File: config.mk
export PLATFORM = ihp-sg13g2
export DESIGN_NAME = fsm_table_ctrl
export DESIGN_NICKNAME = d
export VERILOG_FILES = /design/src/rtl/fsm_table_pkg.sv /design/src/rtl/fsm_table_mem.sv /design/src/rtl/fsm_table_ctrl.sv
export SDC_FILE = /design/constraint.sdc
export NUM_CORES = 1
export LEC_CHECK = 0
export BUFFER_PORTS_ARGS = -buffer_cell sg13g2_buf_2
export CORE_UTILIZATION = 45
export DETAILED_ROUTE_END_ITERATION = 10
export GPL_TIMING_DRIVEN = 0
export PLACE_DENSITY = 0.7
export SLEW_MARGIN = 20
export SYNTH_ARGS = -nofsm -noshare
export SYNTH_HDL_FRONTEND = slang
export SYNTH_SLANG_ARGS = --single-unit
File: constraint.sdc
create_clock -name clk -period 1.64 [get_ports clk]
set_input_delay 0.328 -clock clk [delete_from_list [all_inputs] [get_ports clk]]
set_output_delay 0.328 -clock clk [all_outputs]
set_load 0.01 [all_outputs]
File: src/rtl/fsm_table_pkg.sv
`default_nettype none
// ============================================================================
// Module      : fsm_table_pkg
// Description : Shared types and field constants for the programmable FSM engine
// Revision    : 1.0 - initial release
// ============================================================================
package fsm_table_pkg;

    typedef enum logic [1:0] {IDLE, LOAD, RUN, ERR} ctrl_t;
    typedef enum logic [1:0] {E_NONE, E_NOT_LOADED, E_ILLEGAL} err_t;

    localparam int ADDR_W   = 4;
    localparam int ENTRY_W  = 6;
    localparam int STATE_W  = 3;
    localparam int DEPTH    = 1 << ADDR_W;

    // Entry layout: {next[2:0], out[2:0]}
    localparam int NEXT_MSB = 5;
    localparam int NEXT_LSB = 3;
    localparam int OUT_MSB  = 2;
    localparam int OUT_LSB  = 0;

endpackage
`default_nettype wire

File: src/rtl/fsm_table_mem.sv
`default_nettype none
// ============================================================================
// Module      : fsm_table_mem
// Description : Transition table register file, sync write / async read, no reset
// Revision    : 1.0 - initial release
// ============================================================================
module fsm_table_mem
    import fsm_table_pkg::*;
(
    input  logic               clk,
    input  logic               we,
    input  logic [ADDR_W-1:0]  waddr,
    input  logic [ENTRY_W-1:0] wdata,
    input  logic [ADDR_W-1:0]  raddr,
    output logic [ENTRY_W-1:0] rdata
);

    logic [ENTRY_W-1:0] r_mem [DEPTH];

    always_ff @(posedge clk) begin
        if (we) begin
            r_mem[waddr] <= wdata;
        end
    end

    assign rdata = r_mem[raddr];

endmodule
`default_nettype wire

File: src/rtl/fsm_table_ctrl.sv
`default_nettype none
// ============================================================================
// Module      : fsm_table_ctrl
// Description : Table-programmed 3-bit state machine with load/run/error supervision
// Revision    : 1.0 - initial release
// ============================================================================
module fsm_table_ctrl
    import fsm_table_pkg::*;
#(
    parameter logic [STATE_W-1:0] RST_STATE  = 3'd2,
    parameter logic [7:0]         LEGAL_MASK = 8'hF4,
    parameter int                 CNT_W      = 8
) (
    input  logic               clk,
    input  logic               res,
    input  logic               cfg_valid,
    output logic               cfg_ready,
    input  logic [ADDR_W-1:0]  cfg_addr,
    input  logic [ENTRY_W-1:0] cfg_data,
    input  logic               start,
    input  logic               stop,
    input  logic               clear,
    input  logic               step_en,
    input  logic               a,
    output logic [STATE_W-1:0] st,
    output logic [STATE_W-1:0] sd,
    output logic               loaded,
    output logic               busy,
    output logic               err,
    output logic [1:0]         err_code,
    output logic [CNT_W-1:0]   step_cnt
);

    ctrl_t              r_ctrl;
    err_t               r_err;
    logic [STATE_W-1:0] r_st;
    logic [STATE_W-1:0] r_sd;
    logic [CNT_W-1:0]   r_cnt;
    logic [DEPTH-1:0]   r_mask;
    logic               r_loaded;

    logic               w_wr;
    logic [DEPTH-1:0]   w_mask_nxt;
    logic [ENTRY_W-1:0] w_entry;
    logic [STATE_W-1:0] w_next;
    logic [STATE_W-1:0] w_out;

    assign cfg_ready  = (r_ctrl == IDLE) || (r_ctrl == LOAD);
    assign w_wr       = cfg_valid && cfg_ready;
    assign w_mask_nxt = r_mask | (w_wr ? ({{(DEPTH-1){1'b0}}, 1'b1} << cfg_addr) : '0);
    assign w_next     = w_entry[NEXT_MSB:NEXT_LSB];
    assign w_out      = w_entry[OUT_MSB:OUT_LSB];

    fsm_table_mem u_mem (
        .clk   (clk),
        .we    (w_wr),
        .waddr (cfg_addr),
        .wdata (cfg_data),
        .raddr ({a, r_st}),
        .rdata (w_entry)
    );

    always_ff @(posedge clk) begin
        if (res) begin
            r_ctrl   <= IDLE;
            r_err    <= E_NONE;
            r_st     <= RST_STATE;
            r_sd     <= '0;
            r_cnt    <= '0;
            r_mask   <= '0;
            r_loaded <= 1'b0;
        end else begin
            r_mask   <= w_mask_nxt;
            r_loaded <= &w_mask_nxt;
            unique case (r_ctrl)
                IDLE, LOAD: begin
                    if (stop) begin
                        r_ctrl <= IDLE;
                    end else if (start) begin
                        // loaded is the pre-edge value: a same-cycle final write does not count
                        if (r_loaded) begin
                            r_ctrl <= RUN;
                            r_st   <= RST_STATE;
                            r_sd   <= '0;
                            r_cnt  <= '0;
                        end else begin
                            r_ctrl <= ERR;
                            r_err  <= E_NOT_LOADED;
                        end
                    end else if (w_wr) begin
                        r_ctrl <= LOAD;
                    end
                end
                RUN: begin
                    if (stop) begin
                        r_ctrl <= IDLE;
                    end else if (step_en) begin
                        if (LEGAL_MASK[w_next]) begin
                            r_st <= w_next;
                            r_sd <= w_out;
                            if (r_cnt != {CNT_W{1'b1}}) begin
                                r_cnt <= r_cnt + 1'b1;
                            end
                        end else begin
                            r_ctrl <= ERR;
                            r_err  <= E_ILLEGAL;
                        end
                    end
                end
                ERR: begin
                    if (clear) begin
                        r_ctrl <= IDLE;
                        r_err  <= E_NONE;
                    end
                end
            endcase
        end
    end

    assign st       = r_st;
    assign sd       = r_sd;
    assign step_cnt = r_cnt;
    assign loaded   = r_loaded;
    assign busy     = (r_ctrl == RUN);
    assign err      = (r_ctrl == ERR);
    assign err_code = r_err;

endmodule
`default_nettype wire

==> results of run 1 <==
==> layer usage <==
| metal | GRT usage, % | vias to the layer above |
|---|---|---|
| Metal4 | 0.01134 | 0 |
| Metal1 | - | 2453 |
| Metal2 | 21.58 | 2195 |
| Metal5 | 0 | - |
| Metal3 | 12.55 | 140 |
==> tightest hold or removal path: stages <==
cell and delay, ns:
buf_2 0.07, nand3_1 0.08, o21ai_1 0.05, nor2_1 0.03
==> timing repair <==
item                       CTS  global route
setup endpoints to repair   18            21
setup buffers               27            17
pin swaps                    8            13
gates resized for setup     39            10
gates cloned                 0             0
==> where the power goes <==
part	total, mW	switching (mW)	internal [mW]
Clock	4.09	1.19	2.89
Sequential	5.27	0.200	5.07
Combinational	0.911	0.345	0.566
==> worst paths after layout <==
| check | from | to | slack [ns] | cells after the start |
|---|---|---|---|---|
| min | clear | r_ctrl[1]$_SDFFE_PP0P_ | 0.23 | 4 |
| max reg2reg | st[2]$_SDFFE_PP0P_ | st[0]$_SDFFE_PP0P_ | 0.003 | 11 |
| min reg2reg | err_code[1]$_SDFFE_PP0P_ | err_code[1]$_SDFFE_PP0P_ | 0.30 | 2 |
| max | st[2]$_SDFFE_PP0P_ | st[0]$_SDFFE_PP0P_ | 0.003 | 11 |
==> state kept, by name, summed over array words and instances, names as in the netlist <==
register / flops
u_mem.r_mem: 96
loaded: 1
err_code: 2
r_mask: 16
sd: 3
step_cnt: 8
st: 3
r_ctrl: 2
==> placed cells by master, fill, tap and decap left out, types with 3 or more instances in the layout <==
cell type  Yosys  final
buf_16         2     23
tiehi          1    131
and4_1         5      4
nor2_1        46     43
nand2_1       15     15
nor2_2         1      4
dfrbpq_1     131    128
inv_1         15     18
or2_1          4      4
and2_1         8      8
nor3_2         7      7
o21ai_1       20     20
buf_4          8      7
nor4_2         3      3
nand3b_1       3      3
a221oi_1       8      8
or4_1          3      3
nor4_1         5      5
nand4_1        6      6
nor2b_1       10     10
nand3_1        9      9
buf_8          2     42
nor3_1         3      3
mux2_1       125    125
a21oi_1       19     19
buf_2          6     33
dfrbpq_2       0      3
buf_1         26     77
nand2b_1       5      5
a22oi_1        9      9
mux4_1        19     19
==> final cells by class <==
type | count | area share [%]
timing repair buffer | 93 | 6.479
tie | 131 | 6.184
inverter | 16 | 0.6018
clock buffer | 49 | 9.783
buffer | 40 | 3.210
multi-input combinational | 338 | 31.86
sequential | 131 | 41.77
clock inverter | 3 | 0.1062
==> metrics by stage <==
step	util, %	TNS (ns)	worst slack [ns]
floorplan	-	0	0.09627
global placement	50.78	-1.255	-0.3301
detailed placement	51.46	-10.37	-0.7777
CTS	58.94	-0.01760	-0.009595
global route	59.69	-0.4624	-0.06755
finish	59.69	0	0.002957
==> cells by family (layout without fill, tap and decap cells) <==
group,count (synthesis),after routing,synth area share [%]
buffers and inverters,60,201,4.955
DFF,131,131,53.93
muxes,144,144,25.14
and+or+nand+nor,136,136,10.92
AOI/OAI and AO/OA,58,58,4.998
other,1,131,0.06099
==> results by stage, run 1 <==
Run status:
- The run finished, with violations left.
- The final reports fail on fanout limit.

Pwr:
- Dividing total power by cell area gives a power density of between 600 and 700 nW/um^2.
- The analysis attributes to cell leakage a power of just under 800 nW.
- The worst-case vdd ir drop is between 10 and 15 mV.
- Total power for the finished layout comes to 10.27 mW.

Global route:
- The first global-routing pass estimated between 30,000 and 40,000 um of wire.
- The number of global-route vias before repair was 5,038.
- Entering global routing, the biggest net connects 17 pins.
- The global-route congestion overflow total is 0.
- The total global routing track utilization is 8.293%.
- The initial antenna violation count is 0.

Layout:
- Relative to the synthesized area, the layout overhead comes to 29.20%.
- The sequential cells in the finished layout cover a total of ~6400 um^2.
- The count of cells in the finished layout, fillers not included, comes to 801.
- After the last flow step, the layout net total stands at ~820.
- The number of inserted diodes is 0.
- Of the cells placed in the final design, the portion with a size suffix greater than 1 is approximately 16%.
- The number of filler instances in the final layout is approximately 1,300.
- The multi-input combinational cell area is between 4000 and 5000 um^2.
- The final non-filler cell area is between 15,000 and 20,000 um^2.

Floorplan:
- The die height is 197.6 um.
- The area of the core is around 26,000 um^2.
- The count of standard-cell rows is 42.
- The count of inserted tapcells is 0.
- For this configuration, the core starts out at a cell density of a little under half.
- The die covers around 40,000 um^2.
- Pin placement for this block handled 38 I/O pins.
- From left edge to right edge, the die measures just under 200 um.

Detailed routing:
- Wires add up to roughly 24,000 um.
- The pre-antenna-repair detailed-routing pass consisted of 4 iterations.
- The average via count per standard cell is approximately 6.
- Across all layers, the routed design uses ~4,800 vias.
- Dividing the detail-routed wire length by the instance count gives 29.94 um.
- For this block, the initial DRC count from the detailed router was 210.
- The Metal2 routed wirelength after detailed routing is 13,270 um.
- After detailed routing, the number of remaining DRC violations is 0.
- The count of nets left with antenna violations once routing finished came out at 0.
- The Metal3 wire length is 9821 um.
- After detailed routing, no signal wire sits above Metal4.
- The length of routed Metal4 wiring is approximately 880 um.

STA:
- For the pin with the worst max-slew slack, the measured transition is 0.4720 ns.
- The worst path in the final design needs a cycle of ~1.6 ns, including I/O delays and setup.
- Dividing the final minimum period by the clock period gives roughly 100%.
- Across all hold checks on the routed design, the worst slack comes to between 0.2 and 0.25 ns.
- The fmax is between 0.6 and 0.7 GHz.
- Headroom to the max-slew limit came out at approximately 80%.
- The final clock skew is around 0.0046 ns.
- The count of endpoints failing hold in the final timing report came to 0.
- The number of max-fanout violations in the final report came to 1.
- The final max-slew violation count is 0.
- The number of failing setup endpoints in the final timing report is 0.
- Setup repair after global routing could not meet its margin everywhere.

Setup path:
- In this run the worst path has a maximum fanout of 8.
- STA puts the critical path data required time at ~1.9 ns.
- The setup path with the least slack is of type register to register.
- Data on the critical path arrives at its endpoint at 1.88 ns.
- The biggest cell delay along the critical path is around 0.24 ns.
- The endpoint kind of the worst setup timing path is a register.
- The number of buffers and inverters on the critical path is 5.
- Among all stages on the critical path, the largest delay is contributed by dfrbpq_2.
- Walking the worst path, the cells encountered are buf_16 -> buf_16 -> mux2_1 -> mux4_1 -> nand2_2 -> buf_8 -> nand4_1 -> buf_4 -> o21ai_1 -> buf_2 -> mux2_1.
- The cell family with the largest share of critical-path delay is multiplexers.
- The kind of start point of the critical path is a register.

Run:
- The reported max-cap violation count is 0.

CTS:
- Counting the buffers created by CTS gives between 40 and 50.
- Clock latency on the worst-skew pair, taken at its later pin, is 0.37 ns.
- The tree built by TritonCTS fans out to roughly 130 sinks.
- After clock tree synthesis, the clock-pin slew on the worst setup and hold paths is 0.02 ns.
- The tree is rooted in a buf_8.
- The worst-case clock buffer depth is 3.
- The clock tree synthesis step divided the H-tree into 5 levels.
- The TritonCTS clock tree is built.
- The hold buffer count at CTS is 0.

Synthesis:
- The instance count of the mapped netlist is 530.
- By area the synthesized netlist is led by dfrbpq_1, mux2_1, mux4_1.
- The cell type contributing the most total cell area after synthesis is dfrbpq_1.
- Synthesis instantiated 36 different standard cells from the library.
- The average size of a mapped cell is between 20 and 25 um^2.
- After synthesis the netlist holds a flip-flop and latch count of 131.
- For this run, the number of Yosys warnings is 1.
- In this run the biggest area consumer among cell types represents between 50% and 60% of the synthesized area.
- The leading register cell type out of synthesis is dfrbpq_1.
- The sequential fraction of the synthesis area is roughly 54%.
- By count the netlist is led by dfrbpq_1, mux2_1, nor2_1.
- Yosys instantiated no cell more often than dfrbpq_1.
- The synthesized netlist occupies a cell area of between 10,000 and 15,000 um^2.

Placement:
- The estimated wirelength of the detail-placed design is 16,590 um.
- The number of input and output port buffers inserted is 26.
- The placed instance area is 13,250 um^2.
- At the end of routability-driven placement, the weighted congestion stood at approximately 0.45.
- Once placement completed, the tool counted placed cells totaling 710.

Hold path:
- The tightest min-delay check is of the input pin to register type.
No activity file was read; power rests on OpenSTA's default activity.
==> run 2: changes to the inputs <==
--- a/config.mk
+++ b/config.mk
@@ -5,6 +5,7 @@
 export SDC_FILE = /design/constraint.sdc
 export NUM_CORES = 1
 export LEC_CHECK = 0
+export ABC_AREA = 1
 export BUFFER_PORTS_ARGS = -buffer_cell sg13g2_buf_2
 export CORE_UTILIZATION = 45
 export DETAILED_ROUTE_END_ITERATION = 10
==> constraint.sdc (replaced) <==
create_clock -name clk -period 1.64 [get_ports clk]
set_input_delay 0.328 -clock clk [delete_from_list [all_inputs] [get_ports clk]]
set_output_delay 0.328 -clock clk [all_outputs]
set_load 0.02 [all_outputs]
==> run 2 against run 1 <==
Net effect:
- the flow finishes with violations (fanout limit, setup timing)
- final area is 1.1% higher
- core utilization is 0.81 points higher
- combinational power is 9.8% lower
- synthesized cell count is 42% higher
- die area is 0.24% lower
- total power is 1.5% lower
- hold slack worse by 0.019 ns
- count of clock-buffer cells in the layout stayed put
- register-to-register slack worse by 0.16 ns
- via count is 22% higher
- routed wire length is 12% higher
- critical path type unchanged
- largest cell class unchanged
==> results by stage, run 2 <==
Synthesis:
- The cell area after synthesis is 11,870 um^2 (-0.29%).
- The average size of a mapped cell is 15.72 um^2 (-30%).
- Yosys instantiated no cell more often than nand2_1.
- The top-area cell type share of the netlist area was 54.08% (+0.16 points).
- The total of warnings raised by yosys is 1 (unchanged).
- The instance count of the mapped netlist is 755 (+42%).
- The cell type contributing the most total cell area after synthesis is dfrbpq_1.
- The sequential fraction of the synthesis area is 54.08% (+0.16 points).
- By count the netlist is led by nand2_1, dfrbpq_1, o21ai_1.
- The total of flip-flops plus latches after synthesis came to 131 (unchanged).
- The number of different library cells in the post-synthesis netlist is 30 (-17%).
- Sorting the synthesized cells by area gives the leading types as dfrbpq_1, o21ai_1, nand2_1.
- The most used flip-flop cell after synthesis is dfrbpq_1.

Hold path:
- The worst hold path cell count is 4 (unchanged).
- In this run the worst hold path is classified as input pin to register.

Global route:
- The first-pass GRT wire length came to 40,620 um (+12%).
- The global-route congestion overflow total is 0 (unchanged).
- The pin count of the biggest net entering global routing is 17 (unchanged).
- The number of global-route vias before repair is 5,795 (+15%).
- The initial antenna violation count is 0 (unchanged).
- The total global routing track utilization is 9.294% (+1.0 points).

STA:
- The number of max-fanout violations in the final report is 1 (unchanged).
- The worst relative slew slack is 89.29% (+8.1 points).
- The final max-slew violation count is 0 (unchanged).
- The measured slew at the worst slew-check pin is 0.2685 ns (-0.2035 ns).
- The setup slack of the critical path after layout is -0.1598 ns (-0.1628 ns).
- The final clock skew came to 0.005313 ns (+0.0007027 ns).
- The fmax is 0.5556 GHz (-9.0%).
- The shortest period the worst path allows was 1.800 ns (+0.1628 ns).
- The number of failing setup endpoints in the final timing report is 15 (+15).
- The worst hold slack came to 0.2113 ns (-0.01854 ns).
- Setup repair after global routing could not meet its margin everywhere.
- The count of endpoints failing hold in the final timing report came to 0 (unchanged).
- The final period utilization came to 109.7% (+9.9 points).

Setup path:
- The endpoint of the worst-slack reg-to-reg timing path is st[1]$_SDFFE_PP1P_.
- The critical path ends at st[1]$_SDFFE_PP1P_.
- The required time at the endpoint of the critical path was 1.87 ns (-0.02 ns).
- The depth of the most critical reg-to-reg path was 18 (+7).
- The biggest cell delay along the critical path is 0.22 ns (-0.02 ns).
- The data arrival time at the worst-slack endpoint was 2.03 ns (+0.15 ns).
- The critical path goes through buf_16 -> buf_16 -> buf_16 -> buf_16 -> buf_1 -> nand2_2 -> nand3_1 -> nand3_1 -> nand3_1 -> nand2_2 -> nand3_1 -> nand3b_1 -> nand2_2 -> buf_2 -> buf_8 -> buf_1 -> nand2_1 -> nand3_1.
- The most common cell type on the critical path is nand3_1.
- In this run the critical register-to-register path is launched from st[2]$_SDFFE_PP0P_.
- The largest fanout on the critical path is 8 (unchanged).
- The worst-case register-to-register setup slack came to -0.16 ns (-0.16 ns).
- In this run the worst setup path begins at st[2]$_SDFFE_PP0P_.
- STA classifies the critical path endpoint as a register.
- The start-to-end type of the worst setup path is register to register.
- The kind of start point of the critical path is a register.
- Among all stages on the critical path, the largest delay is contributed by dfrbpq_2.

Floorplan:
- The I/O pin total came to 38 (unchanged).
- The count of standard-cell rows is 42 (unchanged).
- The die height is 197.4 um (-0.12%).
- The die span in x is 197.4 um (-0.12%).
- The area of the core is 25,680 um^2 (-0.30%).
- The count of inserted tapcells is 0 (unchanged).
- The starting density of the core is 46.21% (about the same).
- The overall die area was 38,960 um^2 (-0.24%).

Detailed routing:
- The Metal3 wire length is 11,940 um (+22%).
- The post-route DRC violation count is 0 (unchanged).
- The total length of routed wires came to 26,760 um (+12%).
- The length of the first detailed-routing pass in iterations was 4 (unchanged).
- The final antenna-violating net count is 0 (unchanged).
- The total vias in the final route is 5,854 (+22%).
- The average wire per cell in the routed design was 25.66 um (-14%).
- The length of routed Metal4 wiring is 1006 um (+14%).
- The average via count per standard cell is 5.613 (-6.1%).
- The violation count after the first detailed-routing iteration came to 341 (+62%).
- The Metal2 routed wirelength after detailed routing is 13,800 um (+4.0%).

CTS:
- The clock latency at the later pin of the worst-skew pair is 0.37 ns (about the same).
- The worst-case clock buffer depth was 3 (unchanged).
- The hold buffer count at CTS is 0 (unchanged).
- The TritonCTS clock tree is built.
- The cell sitting at the root of the clock tree is a buf_8.
- The number of buffers added by the clock tree synthesis step is 49 (unchanged).
- The maximum level of the CTS H-tree came to 5 (unchanged).
- The clock transition at the registers of the reported paths was 0.02 ns (about the same).
- The clock sink count is 131 (unchanged).

Layout:
- Compared with the post-synthesis result, the final layout area differs by 30.95%.
- The final standard cell count with taps included and fillers excluded is 1,043 (+30%).
- The top cell types in the final layout, fill and taps aside, are nand2_1, tiehi, dfrbpq_1.
- The fraction of layout instances using a drive strength above 1 is 16.11% (+0.25 points).
- The number of inserted diodes came to 0 (unchanged).
- The register with the most flip-flops is u_mem.r_mem.
- The most common cell after layout, fill and taps aside is nand2_1.
- The number of filler instances in the final layout was 1,377 (+8.4%).
- The final layout net count is 1,060 (+30%).
- The flip-flop count of the largest register, all copies and words added is 96 (unchanged).

Pwr:
- The net load switching power is 1.823 mW (+4.9%).
- The clock network fraction of design power is 40.6% (+0.8 points).
- The combinational cell fraction of total power is 8.1% (-0.8 points).
- The sequential power share was 51.3% (about the same).
- The switching share of power is 18.02% (+1.1 points).
- The worst-case vdd ir drop is 38.09 mV (+240%).
- The internal power contribution was 8.291 mW (-2.8%).
- The power density relative to cell area is 651.0 nW/um^2 (-2.5%).
- The reported leakage power is 737.5 nW (-4.3%).

Placement:
- The estimated wirelength of the detail-placed design is 19,840 um (+20%).
- The final weighted congestion in routability-driven placement is 0.4701 (+5.4%).
- The number of input and output port buffers inserted is 35 (+35%).
- The instance count after placement with tap cells included is 968 (+36%).

Run:
- The reported max-cap violation count is 0 (unchanged).

Run status:
- The checks that failed: fanout limit, setup timing.
- The run finished, with violations left.
-- run 2: cell count changes after synthesis, sizes merged, moves of 43 or more --
| cell | before | now |
|---|---|---|
| o21ai | 20 | 123 |
| nand2 | 16 | 149 |
| mux2 | 125 | 0 |
| nand2b | 6 | 66 |
| inv | 16 | 59 |
| nand3 | 9 | 82 |
-- run 2: layout make-up --
type / count / area (um^2) / area share, %
sequential: 131 / 6421 / 41.32
multi-input combinational: 516 / 4570 / 29.41
clock buffer: 49 / 1504 / 9.680
timing repair buffer: 107 / 1138 / 7.321
tie: 131 / 950.7 / 6.119
buffer: 47 / 584.2 / 3.760
inverter: 59 / 353.8 / 2.277
clock inverter: 3 / 16.33 / 0.1051
-- run 2: critical path: cells and delay by family (launching register included) --
family / cells / cell delay (ns)
DFF: 1 / 0.22
buffers and inverters: 8 / 0.63
and+or+nand+nor: 10 / 0.81
-- run 2: what timing repair did --
action / 4_1_cts / 5_1_grt
setup buffers: 66 / 12
resized for setup: 44 / 30
pin swaps: 11 / 17
endpoints found under the setup margin: 18 / 58
cloned: 0 / 0
-- run 2: worst min-delay path by stage --
stage	from	endpoint	slack, ns
5_1_grt	stop	r_ctrl[0]$_SDFFE_PP0P_	0.19
3_5_place_dp	u_mem.r_mem[14][2]$_DFFE_PP_	u_mem.r_mem[14][2]$_DFFE_PP_	0.28
3_3_place_gp	u_mem.r_mem[15][4]$_DFFE_PP_	u_mem.r_mem[15][4]$_DFFE_PP_	0.27
4_1_cts	stop	r_ctrl[0]$_SDFFE_PP0P_	0.18
6_report	stop	r_ctrl[0]$_SDFFE_PP0P_	0.21
2_1_floorplan	u_mem.r_mem[12][4]$_DFFE_PP_	u_mem.r_mem[12][4]$_DFFE_PP_	0.27
-- run 2: routing by layer --
layer	global-route usage, %	vias up	share of wire (%)
Metal5	0	-	0.082
Metal4	0.09094	2	3.8
Metal3	14.94	158	45
Metal2	22.99	2654	52
Metal1	-	3040	-
-- run 2: cells by family (layout without fill, tap and decap cells) --
logic type	after synthesis	count (layout)	synth area share (%)
compound gates	164	164	12.77
flops	131	131	54.08
buf+inv	107	265	7.921
simple gates	352	352	25.17
other cells	1	131	0.06116
-- run 2: through the flow --
stage,setup WS [ns],utilization [%],total power [mW],cell area [um^2],setup TNS (ns)
finish,-0.1598,60.51,10.12,15540,-1.639
global route,-0.2644,60.51,10.45,15540,-3.393
CTS,-0.1628,59.67,10.10,15320,-1.653
detailed placement,-0.8212,52.47,5.981,13480,-11.38
global placement,-0.1290,51.12,5.923,13130,-0.7555
floorplan,0.1248,-,5.751,12810,0
-- run 2: power by group through the flow --
| stage | Clock (mW) | Combinational (mW) | Sequential [mW] |
|---|---|---|---|
| after floorplan | 0 | 0.591 | 5.16 |
| after global placement | 0 | 0.721 | 5.20 |
| after detailed placement | 0 | 0.767 | 5.21 |
| after CTS | 4.12 | 0.793 | 5.19 |
| after global routing | 4.30 | 0.916 | 5.23 |
| final | 4.11 | 0.822 | 5.19 |
